Note: the PDK is modified. The flow below ran on IHP SG13G2 with a modified .lib file, in which the cells' delays, pin capacitances and power were randomly rescaled. The results are therefore not those of the original IHP SG13G2. The other PDK files (.lef, .gds, wire RC) are unchanged.

**src/rtl/morse_pkg.sv**
```systemverilog
// Shared Morse definitions: one-hot FSM states, element/gap lengths in units,
// and code classification helpers used by the transmitter (and later the receiver).
package morse_pkg;

  typedef enum logic [4:0] {
    S_IDLE     = 5'b00001,
    S_KEY_ON   = 5'b00010,
    S_ELEM_GAP = 5'b00100,
    S_CHAR_GAP = 5'b01000,
    S_WORD_GAP = 5'b10000
  } state_e;

  localparam logic [2:0] DOT_UNITS        = 3'd1;
  localparam logic [2:0] DASH_UNITS       = 3'd3;
  localparam logic [2:0] ELEM_GAP_UNITS   = 3'd1;
  localparam logic [2:0] CHAR_GAP_UNITS   = 3'd3;
  localparam logic [2:0] WORD_EXTRA_UNITS = 3'd4;

  localparam logic [2:0] MAX_ELEMS  = 3'd5;
  localparam logic [5:0] SPACE_CODE = 6'b100000;

  function automatic logic is_space(input logic [5:0] data);
    return (data & SPACE_CODE) == SPACE_CODE;
  endfunction

  // A space wins over any element count, so only non-space codes can be malformed.
  function automatic logic is_malformed(input logic [5:0] data, input logic [2:0] len);
    return !is_space(data) && ((len == 3'd0) || (len > MAX_ELEMS));
  endfunction

endpackage

```
**src/rtl/morse_unit_timer.sv**
```systemverilog
// Morse unit timer: counts clock cycles into units and reports how many whole
// units have elapsed since the last clear.
module morse_unit_timer #(
  parameter int unsigned UNIT_CYCLES = 10_000_000
) (
  input  logic       clk_100MHz,
  input  logic       reset_n,
  input  logic       clear,
  input  logic       start,
  output logic       unit_tick,
  output logic [2:0] units_elapsed
);

  localparam int unsigned CW = (UNIT_CYCLES > 1) ? $clog2(UNIT_CYCLES) : 1;
  localparam logic [CW-1:0] LAST_CYCLE = CW'(UNIT_CYCLES - 1);

  logic [CW-1:0] cyc_q, cyc_d;
  logic [2:0]    units_q, units_d;

  assign unit_tick     = start && (cyc_q == LAST_CYCLE);
  assign units_elapsed = units_q;

  always_comb begin
    cyc_d   = cyc_q;
    units_d = units_q;
    if (clear) begin
      cyc_d   = '0;
      units_d = '0;
    end else if (start) begin
      if (cyc_q == LAST_CYCLE) begin
        cyc_d = '0;
        // Saturate so a stalled consumer never sees the count wrap back to zero.
        if (units_q != 3'd7) begin
          units_d = units_q + 3'd1;
        end
      end else begin
        cyc_d = cyc_q + 1'b1;
      end
    end
  end

  always_ff @(posedge clk_100MHz) begin
    if (!reset_n) begin
      cyc_q   <= '0;
      units_q <= '0;
    end else begin
      cyc_q   <= cyc_d;
      units_q <= units_d;
    end
  end

endmodule

```
**src/rtl/morse_tx.sv**
```systemverilog
// Morse transmitter: takes one character code per valid/ready handshake and keys
// it out with dot/dash/gap timing derived from an internal unit timer.
//
//   state    | meaning
//   ---------+------------------------------------------------------------
//   IDLE     | ready for a code; malformed codes are dropped here with tx_err
//   KEY_ON   | key high for 1 unit (dot) or 3 units (dash) of element bit 0
//   ELEM_GAP | key low 1 unit between elements, then advance to next element
//   CHAR_GAP | key low 3 units after the last element
//   WORD_GAP | key low 4 extra units for a word space
module morse_tx
  import morse_pkg::*;
#(
  parameter int unsigned UNIT_CYCLES = 10_000_000
) (
  input  logic       clk_100MHz,
  input  logic       reset_n,
  input  logic [5:0] char_data,
  input  logic [2:0] char_len,
  input  logic       char_valid,
  output logic       char_ready,
  output logic       key_out,
  output logic       busy,
  output logic       tx_err
);

  state_e     state_q, state_d;
  logic [4:0] shift_q, shift_d;
  logic [2:0] cnt_q, cnt_d;
  logic       key_q, key_d;
  logic       ready_q, ready_d;
  logic       busy_q, busy_d;
  logic       err_q, err_d;

  logic       unit_tick;
  logic [2:0] units_elapsed;
  logic [2:0] target_units;
  logic       unit_done;
  logic       timer_clear;
  logic       timer_start;

  // Every state change restarts the unit count, so each state times from zero.
  assign timer_clear = (state_d != state_q);
  assign timer_start = (state_q != S_IDLE);

  morse_unit_timer #(
    .UNIT_CYCLES (UNIT_CYCLES)
  ) u_timer (
    .clk_100MHz    (clk_100MHz),
    .reset_n       (reset_n),
    .clear         (timer_clear),
    .start         (timer_start),
    .unit_tick     (unit_tick),
    .units_elapsed (units_elapsed)
  );

  always_comb begin
    target_units = DOT_UNITS;
    case (state_q)
      S_KEY_ON:   target_units = shift_q[0] ? DASH_UNITS : DOT_UNITS;
      S_ELEM_GAP: target_units = ELEM_GAP_UNITS;
      S_CHAR_GAP: target_units = CHAR_GAP_UNITS;
      S_WORD_GAP: target_units = WORD_EXTRA_UNITS;
      default:    target_units = DOT_UNITS;
    endcase
  end

  // Exit on the cycle the final unit completes, not one cycle after.
  assign unit_done = unit_tick && (units_elapsed == (target_units - 3'd1));

  always_ff @(posedge clk_100MHz) begin
    if (!reset_n) begin
      state_q <= S_IDLE;
      shift_q <= '0;
      cnt_q   <= '0;
      key_q   <= 1'b0;
      ready_q <= 1'b0;
      busy_q  <= 1'b0;
      err_q   <= 1'b0;
    end else begin
      state_q <= state_d;
      shift_q <= shift_d;
      cnt_q   <= cnt_d;
      key_q   <= key_d;
      ready_q <= ready_d;
      busy_q  <= busy_d;
      err_q   <= err_d;
    end
  end

  always_comb begin
    state_d = state_q;
    shift_d = shift_q;
    cnt_d   = cnt_q;
    err_d   = 1'b0;
    case (state_q)
      S_IDLE: begin
        if (char_valid && ready_q) begin
          if (is_space(char_data)) begin
            state_d = S_WORD_GAP;
          end else if (is_malformed(char_data, char_len)) begin
            err_d = 1'b1;
          end else begin
            state_d = S_KEY_ON;
            shift_d = char_data[4:0];
            cnt_d   = char_len;
          end
        end
      end
      S_KEY_ON: begin
        if (unit_done) begin
          state_d = (cnt_q > 3'd1) ? S_ELEM_GAP : S_CHAR_GAP;
        end
      end
      S_ELEM_GAP: begin
        if (unit_done) begin
          state_d = S_KEY_ON;
          shift_d = shift_q >> 1;
          cnt_d   = cnt_q - 3'd1;
        end
      end
      S_CHAR_GAP: begin
        if (unit_done) begin
          state_d = S_IDLE;
        end
      end
      S_WORD_GAP: begin
        if (unit_done) begin
          state_d = S_IDLE;
        end
      end
      default: begin
        state_d = S_IDLE;
      end
    endcase
  end

  // Outputs are registered copies of next-state decodes, so they align with state_q.
  always_comb begin
    key_d   = (state_d == S_KEY_ON);
    ready_d = (state_d == S_IDLE);
    busy_d  = (state_d != S_IDLE);
  end

  assign char_ready = ready_q;
  assign key_out    = key_q;
  assign busy       = busy_q;
  assign tx_err     = err_q;

endmodule

```
**config.mk**
```make
export PLATFORM = ihp-sg13g2
export DESIGN_NAME = morse_tx
export DESIGN_NICKNAME = d
export VERILOG_FILES = /design/src/rtl/morse_pkg.sv /design/src/rtl/morse_unit_timer.sv /design/src/rtl/morse_tx.sv
export SDC_FILE = /design/constraint.sdc
export NUM_CORES = 1
export LEC_CHECK = 0
export BUFFER_PORTS_ARGS = -buffer_cell sg13g2_buf_2
export CORE_MARGIN = 20
export CORE_UTILIZATION = 45
export CTS_CLUSTER_SIZE = 6
export DETAILED_ROUTE_END_ITERATION = 8
export LIB_FILES = /design/modified/sg13g2_stdcell_typ_1p20V_25C.lib
export PLACE_DENSITY = 0.68
export SLEW_MARGIN = 5
export SYNTH_ARGS = -nofsm -noshare
export SYNTH_HDL_FRONTEND = slang
export SYNTH_SLANG_ARGS = --single-unit
```
**constraint.sdc**
```tcl
create_clock -name clk_100MHz -period 3.5 [get_ports clk_100MHz]
set_clock_uncertainty 0.05 [all_clocks]
set_input_delay 0.35 -clock clk_100MHz [delete_from_list [all_inputs] [get_ports clk_100MHz]]
set_output_delay 0.35 -clock clk_100MHz [all_outputs]
set_load 0.01 [all_outputs]
```
**ihp-sg13g2_excerpts/config.mk**
```make
# Excerpt of ihp-sg13g2/config.mk
# The design's config.mk overrides what is set with ?=.
export DONT_USE_CELLS += \
sg13g2_lgcp_1 \
sg13g2_sighold \
sg13g2_slgcp_1 \
sg13g2_dfrbp_2
export IO_PLACER_V ?= Metal2
export IO_PLACER_H ?= Metal3
export MIN_ROUTING_LAYER    ?= Metal2
export MAX_ROUTING_LAYER    ?= Metal5
```
**ihp-sg13g2_excerpts/tech.lef**
```lef
# Excerpt of ihp-sg13g2/lef/sg13g2_tech.lef
LAYER Metal1
  TYPE ROUTING ;
  DIRECTION HORIZONTAL ;
  PITCH 0.42 ;
  WIDTH 0.16 ;
END Metal1
LAYER Metal2
  TYPE ROUTING ;
  DIRECTION VERTICAL ;
  PITCH 0.48 ;
  WIDTH 0.20 ;
END Metal2
LAYER Metal3
  TYPE ROUTING ;
  DIRECTION HORIZONTAL ;
  PITCH 0.42 ;
  WIDTH 0.20 ;
END Metal3
LAYER Metal4
  TYPE ROUTING ;
  DIRECTION VERTICAL ;
  PITCH 0.48 ;
  WIDTH 0.20 ;
END Metal4
LAYER Metal5
  TYPE ROUTING ;
  DIRECTION HORIZONTAL ;
  PITCH 0.42 ;
  WIDTH 0.20 ;
END Metal5
# Excerpt of ihp-sg13g2/lef/sg13g2_stdcell.lef
SITE CoreSite
  CLASS CORE ;
  SIZE 0.48 BY 3.78 ;
END CoreSite
```
**ihp-sg13g2_excerpts/setRC.tcl**
```tcl
# Excerpt of ihp-sg13g2/setRC.tcl
# kohm/um and pF/um, for estimates until the routed wires are extracted.
set_layer_rc -layer Metal2 -resistance 2.53519E-03 -capacitance 1.69121E-04
set_layer_rc -layer Metal3 -resistance 1.54329E-03 -capacitance 1.82832E-04
set_layer_rc -layer Metal4 -resistance 6.31424E-04 -capacitance 1.66454E-04
set_layer_rc -layer Metal5 -resistance 6.84051E-04 -capacitance 8.57431E-05
set_wire_rc -signal -resistance 2.07259E-03 -capacitance 1.73072E-04
set_wire_rc -clock -resistance 2.48603E-03 -capacitance 1.44812E-04
```
**ihp-sg13g2_excerpts/modified/cells.lib**
```liberty
/* modified .lib: these are not the original PDK's values */
/* An excerpt, not the whole library; the values are the modified ones that the flow read. Cells:
   for some kinds of gate, the type with the most instances after synthesis of the first run. Some
   cells of the worst setup path after layout of the first run are included. Delay tables are given
   for some arcs of that path, cut to the rows and columns near its slews and loads. The other
   tables are samples, cut to their first index points. Everything else is left out. */
/* /design/modified/sg13g2_stdcell_typ_1p20V_25C.lib (modified) */
library (sg13g2_stdcell_typ_1p20V_25C) {
  delay_model : table_lookup;
  capacitive_load_unit (1,pf);
  leakage_power_unit : "1pW";
  time_unit : "1ns";
  voltage_unit : "1V";
  nom_voltage : 1.2;
  power_lut_template (POWER_7x7ds1) {
    variable_1 : input_transition_time;
    variable_2 : total_output_net_capacitance;
  }
  lu_table_template (TIMING_DELAY_7x7ds1) {
    variable_1 : input_net_transition;
    variable_2 : total_output_net_capacitance;
  }
  power_lut_template (passive_POWER_7x1ds1) {
    variable_1 : input_transition_time;
  }
  cell (sg13g2_a21oi_1) {
    area : 9.072;
    cell_leakage_power : 161.413;
    pin (Y) {
      direction : "output";
      function : "!((A1*A2)+B1)";
      max_capacitance : 0.3;
      timing () {
        related_pin : "A1";
        timing_sense : negative_unate;
        timing_type : combinational;
        cell_rise (TIMING_DELAY_7x7ds1) {
          index_1 ("0.0186, 0.0966");
          index_2 ("0.001, 0.0234, 0.039");
          values ( \
            "0.0290843, 0.110796, 0.166616", \
            "0.0450416, 0.13092, 0.187004" \
          );
        }
      }
      internal_power () {
        related_pin : "B1";
        rise_power (POWER_7x7ds1) {
          index_1 ("0.0186, 0.0966, 0.174");
          index_2 ("0.001, 0.0234, 0.039");
          values ( \
            "0.00174178, 0.0020893, 0.00205724", \
            "0.00169561, 0.00189601, 0.00193331", \
            "0.00181521, 0.00183655, 0.00188277" \
          );
        }
      }
    }
    pin (A1) {
      direction : "input";
      capacitance : 0.00283308;
      rise_capacitance : 0.00280676;
      fall_capacitance : 0.0028594;
    }
    pin (A2) {
      direction : "input";
      capacitance : 0.00286652;
      rise_capacitance : 0.00291007;
      fall_capacitance : 0.00282297;
    }
    pin (B1) {
      direction : "input";
      capacitance : 0.00270559;
      rise_capacitance : 0.00277187;
      fall_capacitance : 0.00263932;
    }
  }
  cell (sg13g2_and2_1) {
    area : 9.072;
    cell_leakage_power : 225.68;
    pin (X) {
      direction : "output";
      function : "(A*B)";
      max_capacitance : 0.3;
    }
    pin (A) {
      direction : "input";
      capacitance : 0.00261884;
      rise_capacitance : 0.0026207;
      fall_capacitance : 0.00261696;
    }
    pin (B) {
      direction : "input";
      capacitance : 0.0026122;
      rise_capacitance : 0.00266718;
      fall_capacitance : 0.00255722;
    }
  }
  cell (sg13g2_and3_1) {
    area : 12.7008;
    pin (X) {
      direction : "output";
      function : "(A*B*C)";
      max_capacitance : 0.3;
      timing () {
        related_pin : "C";
        timing_sense : positive_unate;
        timing_type : combinational;
        cell_fall (TIMING_DELAY_7x7ds1) {
          index_1 ("0.0966, 0.174");
          index_2 ("0.001, 0.0234");
          values ( \
            "0.100066, 0.15531", \
            "0.124315, 0.180837" \
          );
        }
      }
    }
    pin (A) {
      direction : "input";
      capacitance : 0.00261179;
      rise_capacitance : 0.00260446;
      fall_capacitance : 0.00261911;
    }
    pin (B) {
      direction : "input";
      capacitance : 0.00258984;
      rise_capacitance : 0.00263323;
      fall_capacitance : 0.00254646;
    }
    pin (C) {
      direction : "input";
      capacitance : 0.00259815;
      rise_capacitance : 0.00265391;
      fall_capacitance : 0.0025424;
    }
  }
  cell (sg13g2_buf_1) {
    area : 7.2576;
    cell_leakage_power : 114.73;
    pin (X) {
      direction : "output";
      function : "A";
      max_capacitance : 0.3;
      timing () {
        related_pin : "A";
        timing_sense : positive_unate;
        timing_type : combinational;
        cell_rise (TIMING_DELAY_7x7ds1) {
          index_1 ("0.0186, 0.0966, 0.174");
          index_2 ("0.001, 0.0234, 0.039");
          values ( \
            "0.0308146, 0.0714953, 0.0985124", \
            "0.0514441, 0.0925214, 0.119582", \
            "0.0643486, 0.105883, 0.132893" \
          );
        }
        cell_fall (TIMING_DELAY_7x7ds1) {
          index_1 ("0.0186, 0.0966");
          index_2 ("0.039, 0.0648, 0.108");
          values ( \
            "0.0885199, 0.124104, 0.183611", \
            "0.109793, 0.145405, 0.204919" \
          );
        }
      }
    }
    pin (A) {
      direction : "input";
      capacitance : 0.00178808;
      rise_capacitance : 0.00181126;
      fall_capacitance : 0.0017649;
    }
  }
  cell (sg13g2_dfrbpq_1) {
    area : 48.9888;
    cell_leakage_power : 536.042;
    pin (Q) {
      direction : "output";
      function : "IQ";
      max_capacitance : 0.3;
      timing () {
        related_pin : "CLK";
        timing_sense : non_unate;
        timing_type : rising_edge;
        cell_fall (TIMING_DELAY_7x7ds1) {
          index_1 ("0.0186, 0.0966, 0.174");
          index_2 ("0.001, 0.0234");
          values ( \
            "0.168171, 0.227939", \
            "0.209164, 0.26907", \
            "0.236723, 0.296597" \
          );
        }
      }
    }
    pin (CLK) {
      direction : "input";
      capacitance : 0.0026312;
      rise_capacitance : 0.00282088;
      fall_capacitance : 0.00240989;
      internal_power () {
        rise_power (passive_POWER_7x1ds1) {
          index_1 ("0.0186, 0.0966, 0.174");
          values ( \
            "0.00563387, 0.00543685, 0.00545032" \
          );
        }
      }
    }
    pin (D) {
      direction : "input";
      capacitance : 0.00134864;
      rise_capacitance : 0.00133905;
      fall_capacitance : 0.00135823;
    }
    pin (RESET_B) {
      direction : "input";
      capacitance : 0.00483233;
      rise_capacitance : 0.00484176;
      fall_capacitance : 0.00482446;
    }
    ff (IQ,IQN) {
      clear : "RESET_B'";
      clocked_on : "CLK";
      next_state : "D";
    }
  }
  cell (sg13g2_inv_1) {
    area : 5.4432;
    cell_leakage_power : 82.5342;
    pin (Y) {
      direction : "output";
      function : "!(A)";
      max_capacitance : 0.3;
      timing () {
        related_pin : "A";
        timing_sense : negative_unate;
        timing_type : combinational;
        cell_rise (TIMING_DELAY_7x7ds1) {
          index_1 ("0.0186, 0.0966, 0.174");
          index_2 ("0.001, 0.0234, 0.039");
          values ( \
            "0.0158348, 0.0653706, 0.0986655", \
            "0.0306717, 0.0980818, 0.132703", \
            "0.0380837, 0.123993, 0.162652" \
          );
        }
      }
    }
    pin (A) {
      direction : "input";
      capacitance : 0.00229396;
      rise_capacitance : 0.00233536;
      fall_capacitance : 0.00225257;
    }
  }
  cell (sg13g2_mux2_1) {
    area : 18.144;
    cell_leakage_power : 317.777;
    pin (X) {
      direction : "output";
      function : "(!S*A0)+(S*A1)";
      max_capacitance : 0.3;
      timing () {
        related_pin : "A0";
        timing_sense : positive_unate;
        timing_type : combinational;
        cell_rise (TIMING_DELAY_7x7ds1) {
          index_1 ("0.0186, 0.0966");
          index_2 ("0.001, 0.0234, 0.039");
          values ( \
            "0.0660981, 0.125182, 0.16232", \
            "0.0958103, 0.155173, 0.192392" \
          );
        }
      }
    }
    pin (A0) {
      direction : "input";
      capacitance : 0.00294738;
      rise_capacitance : 0.00299239;
      fall_capacitance : 0.00290236;
    }
    pin (A1) {
      direction : "input";
      capacitance : 0.00305769;
      rise_capacitance : 0.00310251;
      fall_capacitance : 0.00301286;
    }
    pin (S) {
      direction : "input";
      capacitance : 0.00535333;
      rise_capacitance : 0.00540239;
      fall_capacitance : 0.00530427;
    }
  }
  cell (sg13g2_nand2_1) {
    area : 7.2576;
    cell_leakage_power : 133.243;
    pin (Y) {
      direction : "output";
      function : "!(A*B)";
      max_capacitance : 0.3;
    }
    pin (A) {
      direction : "input";
      capacitance : 0.00314566;
      rise_capacitance : 0.00319113;
      fall_capacitance : 0.0031002;
    }
    pin (B) {
      direction : "input";
      capacitance : 0.00324615;
      rise_capacitance : 0.00337467;
      fall_capacitance : 0.00311762;
    }
  }
  cell (sg13g2_nand4_1) {
    area : 10.8864;
    pin (Y) {
      direction : "output";
      function : "!(A*B*C*D)";
      max_capacitance : 0.3;
      timing () {
        related_pin : "D";
        timing_sense : negative_unate;
        timing_type : combinational;
        cell_rise (TIMING_DELAY_7x7ds1) {
          index_1 ("0.0186, 0.0966, 0.174");
          index_2 ("0.001, 0.0234, 0.039");
          values ( \
            "0.0365692, 0.107124, 0.154379", \
            "0.072309, 0.154034, 0.20176", \
            "0.093685, 0.193034, 0.244927" \
          );
        }
      }
    }
    pin (A) {
      direction : "input";
      capacitance : 0.00312942;
      rise_capacitance : 0.00316369;
      fall_capacitance : 0.00309514;
    }
    pin (B) {
      direction : "input";
      capacitance : 0.00328127;
      rise_capacitance : 0.00338661;
      fall_capacitance : 0.00317592;
    }
    pin (C) {
      direction : "input";
      capacitance : 0.00330169;
      rise_capacitance : 0.00342088;
      fall_capacitance : 0.00318249;
    }
    pin (D) {
      direction : "input";
      capacitance : 0.00326928;
      rise_capacitance : 0.00340218;
      fall_capacitance : 0.00313639;
    }
  }
  cell (sg13g2_nor2_1) {
    area : 7.2576;
    cell_leakage_power : 127.702;
    pin (Y) {
      direction : "output";
      function : "!(A+B)";
      max_capacitance : 0.3;
    }
    pin (A) {
      direction : "input";
      capacitance : 0.00249336;
      rise_capacitance : 0.00246999;
      fall_capacitance : 0.00251673;
    }
    pin (B) {
      direction : "input";
      capacitance : 0.00239363;
      rise_capacitance : 0.00245407;
      fall_capacitance : 0.00233318;
    }
  }
  cell (sg13g2_nor4_2) {
    area : 21.7728;
    pin (Y) {
      direction : "output";
      function : "!(A+B+C+D)";
      max_capacitance : 0.6;
      timing () {
        related_pin : "C";
        timing_sense : negative_unate;
        timing_type : combinational;
        cell_rise (TIMING_DELAY_7x7ds1) {
          index_1 ("0.0186, 0.0966");
          index_2 ("0.001, 0.0468");
          values ( \
            "0.0832555, 0.33352", \
            "0.1048, 0.357292" \
          );
        }
      }
    }
    pin (A) {
      direction : "input";
      capacitance : 0.00472228;
      rise_capacitance : 0.00466773;
      fall_capacitance : 0.00477683;
    }
    pin (B) {
      direction : "input";
      capacitance : 0.00468807;
      rise_capacitance : 0.00467384;
      fall_capacitance : 0.00470229;
    }
    pin (C) {
      direction : "input";
      capacitance : 0.00465109;
      rise_capacitance : 0.00467412;
      fall_capacitance : 0.00462806;
    }
    pin (D) {
      direction : "input";
      capacitance : 0.00453786;
      rise_capacitance : 0.00468932;
      fall_capacitance : 0.00438639;
    }
  }
  cell (sg13g2_o21ai_1) {
    area : 9.072;
    cell_leakage_power : 168.431;
    pin (Y) {
      direction : "output";
      function : "!((A1+A2)*B1)";
      max_capacitance : 0.3;
      timing () {
        related_pin : "A1";
        timing_sense : negative_unate;
        timing_type : combinational;
        cell_rise (TIMING_DELAY_7x7ds1) {
          index_1 ("0.0186, 0.0966");
          index_2 ("0.001, 0.0234");
          values ( \
            "0.0748625, 0.250462", \
            "0.10679, 0.286756" \
          );
        }
      }
    }
    pin (A1) {
      direction : "input";
      capacitance : 0.00300068;
      rise_capacitance : 0.00308312;
      fall_capacitance : 0.00291824;
    }
    pin (A2) {
      direction : "input";
      capacitance : 0.00297313;
      rise_capacitance : 0.00313951;
      fall_capacitance : 0.00280676;
    }
    pin (B1) {
      direction : "input";
      capacitance : 0.00285657;
      rise_capacitance : 0.00293666;
      fall_capacitance : 0.00277648;
    }
  }
  cell (sg13g2_or2_1) {
    area : 9.072;
    cell_leakage_power : 126.385;
    pin (X) {
      direction : "output";
      function : "(A+B)";
      max_capacitance : 0.3;
      timing () {
        related_pin : "A";
        timing_sense : positive_unate;
        timing_type : combinational;
        cell_rise (TIMING_DELAY_7x7ds1) {
          index_1 ("0.0186, 0.0966");
          index_2 ("0.001, 0.0234, 0.039");
          values ( \
            "0.0394567, 0.0856387, 0.116042", \
            "0.0654713, 0.11202, 0.14246" \
          );
        }
      }
    }
    pin (A) {
      direction : "input";
      capacitance : 0.00239469;
      rise_capacitance : 0.00238552;
      fall_capacitance : 0.00240384;
    }
    pin (B) {
      direction : "input";
      capacitance : 0.00222821;
      rise_capacitance : 0.00227849;
      fall_capacitance : 0.00217791;
    }
  }
  cell (sg13g2_tiehi) {
    area : 7.2576;
    cell_leakage_power : 102.196;
    pin (L_HI) {
      direction : "output";
      function : "1";
    }
  }
  cell (sg13g2_xor2_1) {
    area : 14.5152;
    cell_leakage_power : 242.11;
    pin (X) {
      direction : "output";
      function : "(A^B)";
      max_capacitance : 0.3;
      timing () {
        related_pin : "A";
        timing_sense : non_unate;
        timing_type : combinational;
        cell_rise (TIMING_DELAY_7x7ds1) {
          index_1 ("0.0186, 0.0966");
          index_2 ("0.001, 0.0234");
          values ( \
            "0.0499173, 0.162067", \
            "0.0742387, 0.190202" \
          );
        }
      }
      internal_power () {
        related_pin : "B";
        rise_power (POWER_7x7ds1) {
          index_1 ("0.0186, 0.0966");
          index_2 ("0.001, 0.0234");
          values ( \
            "0.00586302, 0.00551756", \
            "0.00528805, 0.00524224" \
          );
        }
      }
    }
    pin (A) {
      direction : "input";
      capacitance : 0.00482603;
      rise_capacitance : 0.00488347;
      fall_capacitance : 0.00476858;
    }
    pin (B) {
      direction : "input";
      capacitance : 0.00431391;
      rise_capacitance : 0.00438209;
      fall_capacitance : 0.00424574;
    }
  }
}
```
Results with the modified .lib:
## Word level (Yosys, flattened, before mapping)

Cells that the tools add are included.

- Register bits: 44
- Input port bits: 12

- Equality and inequality tests: 17
- Multiplexer cells: 22
- Reduce and logical (&&, ||, !) cells: 13
- Bitwise logic cells: 3
- Magnitude comparators: 2
- Add/sub/neg operators: 4

Operator list:

| kind | number |
|---|---|
| $mux 5 | 10 |
| $add 24x1->24 const B | 1 |
| $eq 24x24->1 const B | 1 |
| $mux 24 | 1 |
| $pmux 5 s4 | 1 |
| $mux 3 | 4 |
| $eq 5x1->1 const B | 2 |
| $eq 5x2->1 const B | 2 |
| $ne 5x1->1 const B | 2 |
| $pmux 5 s2 | 1 |
| $pmux 3 s3 | 1 |
| $ne 2x2->1 const B | 4 |
| $pmux 3 s2 | 1 |
| $sub 3x1->3 const B | 2 |
| $eq 5x3->1 const B | 1 |
| $eq 5x4->1 const B | 1 |
| $eq 5x5->1 const B | 1 |
| $ne 5x5->1 | 1 |
| $reduce_and 5->1 | 1 |
| $logic_and 1x1->1 | 4 |
| $mux 4 | 1 |
| $reduce_or 2->1 | 2 |
| $reduce_or 4->1 | 1 |
| $add 3x1->3 const B | 1 |
| 12 further kinds | 14 |

## Depth between registers and ports, before layout

Gate-level depths: netlist of the first run.

- Depth in word-level cells: 9
- Gate-level depth with buffers: 10
- Depth with buffers taken out: 7

## Modules after synthesis

From an unflattened synthesis of the first run, not the netlist that was laid out.

- Cells, all modules: 272
- Area, all modules: 4481.5 um^2

By module, submodules not included:

| module | cells an instance | times used | area an instance (um^2) |
|---|---|---|---|
| morse_unit_timer | 135 | 1 | 2429.5 |
| morse_tx | 137 | 1 | 2052.0 |

## Worst setup path after synthesis of the first run

Ideal clock, no wire load.

- Path kind: reg2reg
- Start point: reg state_q[1]
- End point: reg u_timer.units_q[0], in the netlist u_timer.units_elapsed[0]
- Data required time: 3.321 ns
- Path buffers: 3
- Library setup time: 0.129 ns
- Path slack: 2.223 ns
- Stages on the path, launching flop included: 10
- Data arrival time: 1.099 ns
- Period minus slack after synthesis: 1.277 ns
- Cells stage by stage: dfrbpq_1 > buf_1 > nand4_1 > and3_1 > nor4_2 > nand3_1 > nand4_1 > buf_4 > buf_8 > nor2_1

- Longest elaborated chain between the ends: 9
- Elaborated cells on any way between the ends: 22

Ends and longest elaborated chain:

| item | line | source |
|---|---|---|
| start: declaration | morse_tx.sv:27 | `state_e state_q, state_d;` |
| start signal: assignment | morse_tx.sv:81 | `state_q <= state_d;` |
| $eq 5x5->1 (tied with other cells) | morse_tx.sv:59, morse_tx.sv:96 |  |
| $pmux 3 s3 | morse_tx.sv:59 | `case (state_q)` |
| $sub 3x1->3 | morse_tx.sv:69 | `assign unit_done = unit_tick && (units_elapsed == (target_units - 3'd1));` |
| $eq 3x3->1 | morse_tx.sv:69 |  |
| $logic_and 1x1->1 | morse_tx.sv:69 |  |
| $mux 5, on equally long branches | n/a |  |
| $pmux 5 s4 | morse_tx.sv:96 | `case (state_q)` |
| $ne 5x5->1 | morse_tx.sv:43 | `assign timer_clear = (state_d != state_q);` |
| $reduce_or 2->1 (no line) | n/a |  |
| end signal: assignment | morse_unit_timer.sv:48 | `units_q <= units_d;` |
| end: declaration | morse_unit_timer.sv:18 | `logic [2:0] units_q, units_d;` |

Parallel ways exist; a longest one is shown, timed or not.
A chain may end at the register's enable or synchronous reset.

## Final worst setup path of the first run

- Start point: reg state_q[3]
- End point: reg u_timer.cyc_q[4]

- Longest elaborated chain between the ends: 9
- Elaborated cells on any way between the ends: 21

Ends and longest elaborated chain:

| item | line | source |
|---|---|---|
| $eq 5x5->1 (tied with other cells) | morse_tx.sv:59, morse_tx.sv:96 |  |
| $pmux 3 s3 | morse_tx.sv:59 |  |
| $sub 3x1->3 | morse_tx.sv:69 |  |
| $eq 3x3->1 | morse_tx.sv:69 |  |
| $logic_and 1x1->1 | morse_tx.sv:69 |  |
| $mux 5, on equally long branches | n/a |  |
| $pmux 5 s4 | morse_tx.sv:96 |  |
| $ne 5x5->1 | morse_tx.sv:43 |  |
| $reduce_or 2->1 (no line) | n/a |  |
| end signal: assignment | morse_unit_timer.sv:47 | `cyc_q <= cyc_d;` |
| end: declaration | morse_unit_timer.sv:17 | `logic [CW-1:0] cyc_q, cyc_d;` |

Parallel ways exist; a longest one is shown, timed or not.

## The excerpt's cells in the synthesized netlist of the first run

Instances and area:

| cell | number | total area (um^2) |
|---|---|---|
| dfrbpq_1 | 43 | 2106.5 |
| nor2_1 | 27 | 196.0 |
| nand2_1 | 26 | 188.7 |
| a21oi_1 | 22 | 199.6 |
| xor2_1 | 15 | 217.7 |
| inv_1 | 13 | 70.8 |
| and2_1 | 9 | 81.6 |
| o21ai_1 | 8 | 72.6 |
| mux2_1 | 7 | 127.0 |
| nand4_1 | 7 | 76.2 |
| buf_1 | 6 | 43.5 |
| or2_1 | 4 | 36.3 |
| nor4_2 | 3 | 65.3 |
| and3_1 | 3 | 38.1 |
| tiehi | 1 | 7.3 |
| other types (18) | 77 | 914.5 |
| all cells | 271 | 4441.7 |

## Worst setup path after layout of the first run, arc by arc

Extracted parasitics: loads include the wires, and delays are computed at the effective capacitance, not at the whole load.

- Path kind: reg2reg
- Clock arrival at the launching flip-flop: 0.1260 ns

Arc by arc:

| cell | timing arc | transitions | wire delay to the input (ns) | slew at the input (ns) | fanout | load (pF) | arc delay (ns) |
|---|---|---|---|---|---|---|---|
| dfrbpq_1 | CLK -> Q | rise -> fall | 0.0000 | 0.0286 | 3 | 0.0164 | 0.2142 |
| buf_1 | A -> X | fall -> fall | 0.0002 | 0.0634 | 8 | 0.0392 | 0.1007 |
| nor2_2 | A -> Y | fall -> rise | 0.0006 | 0.0785 | 3 | 0.0118 | 0.0840 |
| nand4_1 | C -> Y | rise -> fall | 0.0001 | 0.0652 | 2 | 0.0075 | 0.1569 |
| and3_1 | C -> X | fall -> fall | 0.0000 | 0.1324 | 1 | 0.0060 | 0.1238 |
| nor4_2 | C -> Y | fall -> rise | 0.0001 | 0.0303 | 7 | 0.0281 | 0.2344 |
| nand3_1 | B -> Y | rise -> fall | 0.0002 | 0.2582 | 1 | 0.0042 | 0.1434 |
| nand4_1 | D -> Y | fall -> rise | 0.0000 | 0.0938 | 5 | 0.0154 | 0.1232 |
| buf_1 | A -> X | rise -> rise | 0.0002 | 0.0997 | 7 | 0.0333 | 0.1098 |
| buf_1 | A -> X | rise -> rise | 0.0004 | 0.0877 | 6 | 0.0233 | 0.0898 |
| nor2_1 | A -> Y | rise -> fall | 0.0004 | 0.0630 | 1 | 0.0036 | 0.0432 |

- Data arrival time: 1.5517 ns
- Data required time: 3.4486 ns
- Path slack: 1.8969 ns

Results with the modified .lib:
==> run_results.csv, run 1 <==
group,metric,value,unit
status,status,"finished, final reports clean",
layout,antenna_cells,0,
layout,layout.nets,353,
critical_path,cp_top_family,"simple AND/OR/NAND/NOR gates",
timing,tns,0,ps
synth,syn_area_per_cell,16.4,um2
synth,yosysSeqAreaShare,0.474,
clock_network,cts_tree,"built",
critical_path,crit_type,"register to register",
layout,synthToLayoutAreaGrowth,13.4,%
pwr,cellLeakagePower,474,nW
timing,tightest_slew,341,ps
critical_path,arrival,1550,ps
critical_path,required,3450,ps
grt,gr-usage-all-layers,0.0519,
floorplanning,initial_core_util,0.475,
clock_network,hold_buffers,0,
critical_path,r2r_cells,10,
synth,synth_warnings,1,
timing,finalSetupViolCount,0,
timing,drv_fanout,0,
layout,ff_latch_area,0.00211,mm2
critical_path,start_kind,"register",
critical_path,cp-endpoint,"u_timer.cyc_q[4]$_SDFFE_PP0P_",
route,wl_metal3,3200,um
place,dp_slack,1810,ps
critical_path,crit_slowest_cell,"nor4_2",
clock_network,clk_pin_slew_worst_paths,30,ps
pwr,vdd_drop_max,1.47,mV
route,top_layer_used,"Metal4",
floorplanning,die_y,139,um
critical_path,critPathBufInv,3,
synth,yosys.area.top_type,"dfrbpq_1",
route,dr.pass1.iters,4,
synth,synth_cell_types,33,
floorplanning,design.die.area,0.0194,mm2
critical_path,cp_cell_sequence,"buf_1 -> nor2_2 -> nand4_1 -> and3_1 -> nor4_2 -> nand3_1 -> nand4_1 -> buf_1 -> buf_1 -> nor2_1",
critical_path,cp_common_cell,"buf_1",
min_path,hold_class,"register to register",
layout,fillers,543,
critical_path,r2r-end,"u_timer.cyc_q[4]$_SDFFE_PP0P_",
place,dp.final_hpwl,5310,um
place,portBuffers,15,
critical_path,critical-path-max-stage-delay,230,ps
place,place_congestion,0.464,
route,wl_metal2,3630,um
layout,layout-drive-gt1-share,0.102,
critical_path,startpoint,"state_q[3]$_SDFF_PN0_",
route,vias_per_cell,5.67,
clock_network,postCtsSetupRepairBufs,0,
timing,max-slew-margin-rel,0.864,
grt,grt_pass1_wl,11500,um
timing,hold_slack,244,ps
route,wl_metal4,127,um
critical_path,path_depth,10,
grt,grt_overflow_total,0,
synth,synth-seq-cells,43,
synth,syn_inst,271,
timing,fmax,624,MHz
grt,grt_pass1_vias,1999,
synth,synth_top_area_frac,0.474,
critical_path,r2r_slack,1900,ps
route,ant_nets,0,
clock_network,cts.sinks,43,
floorplanning,tapCellCount,0,
route,drt_iter0_drc,141,
synth,yosys-top-cells-area,"dfrbpq_1 47%, xor2_1 4.9%, a21oi_1 4.5%",
route,wl_per_cell,20.2,um
clock_network,h-tree-depth,3,
clock_network,clockBufferDepth,2,
clock_network,post_cts_resize_count,0,
clock_network,cts_buffers,9,
critical_path,timing.rr.start,"state_q[3]$_SDFF_PN0_",
clock_network,insertion_delay,130,ps
min_path,hold-path-cell-count,2,
critical_path,endpoint_kind,"register",
critical_path,critical_path.max_fanout,8,
route,route.detailed.drc,0,
layout,multi_input_comb_area,0.00210,mm2
timing,fin_crit,1600,ps
timing,fin_crit_sh,0.458,
floorplanning,chipWidth,139,um
timing,setup_ws,1900,ps
layout,final_core_util,0.539,
floorplanning,rows,25,
clock_network,root_buffer,"buf_4",
grt,antenna_found_initial,0,
pwr,power_density,114,mW/mm2
synth,synth_area,0.00444,mm2
route,routed_wl,6960,um
run,maxCapViolations,0,
route,via_count,1952,
grt,grt_max_degree,9,
floorplanning,core_area,0.00934,mm2
timing,rsz0062_at_grt,"no",
timing,drv_slew,0,
timing,hold_viol,0,
floorplanning,io_pins,16,
## area by class of cell
| type | instances | share of cell area |
|---|---|---|
| inverter | 13 | 0.0140 |
| sequential | 43 | 0.418 |
| multi-input combinational | 201 | 0.417 |
| timing repair buffer | 30 | 0.0486 |
| clock buffer | 14 | 0.0403 |
| tie | 43 | 0.0620 |
## worst min path at each step
stage	endpoint	startpoint
detailed placement	shift_q[4]$_SDFFE_PN0P_	shift_q[4]$_SDFFE_PN0P_
global route	shift_q[1]$_SDFFE_PN0P_	shift_q[1]$_SDFFE_PN0P_
global placement	shift_q[2]$_SDFFE_PN0P_	shift_q[2]$_SDFFE_PN0P_
finish	shift_q[1]$_SDFFE_PN0P_	shift_q[1]$_SDFFE_PN0P_
CTS	shift_q[4]$_SDFFE_PN0P_	shift_q[4]$_SDFFE_PN0P_
floorplan	shift_q[1]$_SDFFE_PN0P_	shift_q[1]$_SDFFE_PN0P_
## synth_stat cells (all sizes together)
library cell  count
a21o              1
a21oi            22
a221oi            2
and2              9
and3              3
and4              8
buf              13
dfrbpq           43
inv              13
mux2              7
nand2            27
nand2b            7
nand3            13
nand3b            2
nand4             7
nor2             28
nor2b             1
nor3             14
nor4              8
o21ai             8
or2               4
or3               1
or4               3
tiehi             1
xnor2            11
xor2             15
## metrics by stage
step | area, um2 | instances | total power, mW
floorplan | 4750 | 313 | 0.377
global placement | 4830 | 330 | 0.386
detailed placement | 4830 | 330 | 0.386
CTS | 5040 | 344 | 0.582
global route | 5040 | 344 | 0.608
finish | 5040 | 344 | 0.572
## kinds of logic after synthesis
kind of cell           count (synthesis)  share of synthesized area
XOR/XNOR                              26                     0.0850
AO/OA/AOI/OAI                         33                     0.0707
buffers and inverters                 26                     0.0515
other                                  1                    0.00163
flip-flops                            43                      0.474
AND/OR/NAND/NOR                      135                      0.288
multiplexers                           7                     0.0286
## layout by cell type, fill, tap and decap left out, types with 9 or more instances in the layout
master / n
buf_1: 15
dfrbpq_1: 43
nand3_1: 13
tiehi: 43
a21oi_1: 22
buf_2: 15
inv_1: 13
xnor2_1: 11
nor3_1: 13
nor2_1: 27
and2_1: 9
xor2_1: 15
nand2_1: 26
buf_4: 14
## report_power, final
| group | switching [mW] | internal, mW |
|---|---|---|
| combinational | 0.0274 | 0.0113 |
| sequential | 0.00249 | 0.343 |
| clock | 0.109 | 0.0789 |
## sequential cells by signal (all words and copies together), names as in the netlist
register and cells:
u_timer.cyc_q 24, cnt_q 3, shift_q 5, tx_err 1, state_q 5, char_ready 1, busy 1, u_timer.units_elapsed 3
## tightest hold or removal path, delay by kind of cell (launching register included)
family          cells  cell delay [ps]
flops               1              190
compound gates      1               30
simple gates        1               40
## metal layers
layer	track usage	vias to the layer above
Metal5	0	-
Metal4	0	0
Metal3	0.0857	25
Metal2	0.127	866
Metal1	-	1061
No activity file was read; power rests on OpenSTA's default activity.
==> run 2: changes to the inputs <==
==> constraint.sdc (replaced) <==
create_clock -name clk_100MHz -period 1.6 [get_ports clk_100MHz]
set_clock_uncertainty 0.05 [all_clocks]
set_input_delay 0.16 -clock clk_100MHz [delete_from_list [all_inputs] [get_ports clk_100MHz]]
set_output_delay 0.16 -clock clk_100MHz [all_outputs]
set_load 0.01 [all_outputs]
Results with the modified .lib:
==> run 2 against run 1 <==
Net effect:
- critical path depth down 1
- core utilization up 0.78 points
- flip-flop and latch count did not move
- cell area is 1.4% higher
- total power increased by 120%
- first-iteration DRC count decreased by 23%
- sequential power grew 120%
- critical endpoint is now u_timer.cyc_q[10]$_SDFFE_PP0P_
- register-to-register slack got worse by 1700 ps
==> run_results.csv, run 2 (synthesis results as in run 1) <==
group,metric,value,unit
layout,layout_common_cells,"43 x dfrbpq_1, 43 x tiehi, 26 x nand2_1, 26 x nor2_1",
layout,layout.nets,362,
route,drt_iter0_drc,108,
timing,fin_crit,1450,ps
place,dp.final_hpwl,5250,um
timing,rsz0062_at_grt,"no",
critical_path,arrival,1400,ps
layout,antenna_cells,0,
grt,grt_pass1_vias,2088,
floorplanning,io_pins,16,
pwr,vdd_drop_max,2.81,mV
layout,largest_reg_flops,24,
route,route.detailed.drc,0,
timing,finalSetupViolCount,0,
layout,final_core_util,0.547,
critical_path,required,1550,ps
clock_network,cts.sinks,43,
timing,tightest_slew,217,ps
min_path,worstHoldStart,"char_data[4]",
clock_network,clockBufferDepth,2,
floorplanning,chipWidth,139,um
min_path,hold_end,"shift_q[4]$_SDFFE_PN0P_",
grt,gr-usage-all-layers,0.0510,
floorplanning,rows,25,
floorplanning,tapCellCount,0,
layout,layout-drive-gt1-share,0.108,
critical_path,critical-path-max-stage-delay,250,ps
grt,grt_max_degree,9,
critical_path,endpoint_kind,"register",
route,routed_wl,6780,um
timing,drv_slew,0,
grt,antenna_found_initial,0,
place,place_congestion,0.468,
clock_network,cts_buffers,9,
route,dr.pass1.iters,4,
grt,grt_overflow_total,0,
critical_path,cp_common_cell,"nand4_1",
layout,synthToLayoutAreaGrowth,15.0,%
clock_network,clk_pin_slew_worst_paths,30,ps
clock_network,root_buffer,"buf_4",
run,maxCapViolations,0,
route,ant_nets,0,
route,via_count,1974,
pwr,cellLeakagePower,470,nW
min_path,hold_class,"primary input to register",
critical_path,start_kind,"register",
clock_network,insertion_delay,130,ps
critical_path,crit_slowest_cell,"dfrbpq_1",
route,vias_per_cell,5.59,
clock_network,h-tree-depth,3,
critical_path,critical_path.max_fanout,7,
timing,hold_slack,119,ps
timing,hold_viol,0,
layout,reg.largest.list,"u_timer.cyc_q x24, shift_q x5, state_q x5",
min_path,hold-path-cell-count,3,
timing,max-slew-margin-rel,0.914,
status,status,"finished, final reports clean",
timing,fin_crit_sh,0.904,
floorplanning,core_area,0.00934,mm2
route,wl_per_cell,19.2,um
layout,top_register,"u_timer.cyc_q",
critical_path,timing.rr.start,"state_q[4]$_SDFF_PN0_",
place,portBuffers,15,
floorplanning,design.die.area,0.0194,mm2
critical_path,r2r-end,"u_timer.cyc_q[10]$_SDFFE_PP0P_",
critical_path,r2r_cells,9,
critical_path,r2r_slack,150,ps
timing,tns,0,ps
floorplanning,die_y,139,um
critical_path,cp_cell_sequence,"nor2_1 -> nand4_1 -> and3_1 -> nor4_2 -> nand3_1 -> nand4_1 -> buf_2 -> buf_1 -> nor3_1",
floorplanning,initial_core_util,0.475,
clock_network,hold_buffers,0,
timing,drv_fanout,0,
grt,grt_pass1_wl,11400,um
critical_path,crit_type,"register to register",
clock_network,cts_tree,"built",
timing,fmax,691,MHz
pwr,power_density,245,mW/mm2
==> run 2: area by class of cell <==
class | instances | area [um2]
clock buffers | 14 | 203
fillers | 524 | 4230
inverters | 13 | 70.8
multi-input cells | 201 | 2100
flip-flops and latches | 43 | 2110
tie cells | 43 | 312
repair buffers | 39 | 314
==> run 2: report_power, final <==
part	switching, mW	total, mW	internal [mW]
combinational	0.0592	0.0853	0.0261
clock	0.236	0.409	0.173
sequential	0.00632	0.756	0.750
total	0.302	1.25	0.948
==> run 2: timing repair <==
item                                    in CTS  in global routing
setup buffers                                0                  0
endpoints found under the setup margin       0                 24
resized for setup                            0                  1
==> run 2: per-stage QoR <==
stage               worst slack [ps]  instances  instance area [um2]  total power [mW]
finish                           153        353                 5110              1.25
global route                    29.9        353                 5110              1.32
CTS                              127        353                 5110              1.27
detailed placement               137        339                 4900             0.846
global placement                 210        339                 4900             0.845
floorplan                        323        313                 4750             0.824
==> run 2: worst max-delay path, delay by kind of cell (launching register included) <==
kind	cells	cell delay (ps)
simple gates	7	880
flops	1	250
buf+inv	2	150
==> run 2: worst max path at each step <==
stage	cells past startpoint	startpoint	end
3_5_place_dp	9	u_timer.cyc_q[9]$_SDFFE_PP0P_	u_timer.cyc_q[10]$_SDFFE_PP0P_
2_1_floorplan	9	state_q[1]$_SDFF_PN0_	u_timer.units_elapsed[0]$_SDFFE_PP0P_
4_1_cts	9	u_timer.cyc_q[9]$_SDFFE_PP0P_	u_timer.cyc_q[10]$_SDFFE_PP0P_
5_1_grt	9	state_q[4]$_SDFF_PN0_	u_timer.cyc_q[14]$_SDFFE_PP0P_
6_report	9	state_q[4]$_SDFF_PN0_	u_timer.cyc_q[10]$_SDFFE_PP0P_
3_3_place_gp	9	u_timer.cyc_q[9]$_SDFFE_PP0P_	u_timer.cyc_q[15]$_SDFFE_PP0P_
==> run 2: routing by layer <==
metal   global-route usage  vias to the layer above  wire [um]
Metal1                   -                     1084          -
Metal2               0.123                      850       3630
Metal3              0.0850                       35       3010
Metal4                   0                        5        129
Metal5                   0                        -         21
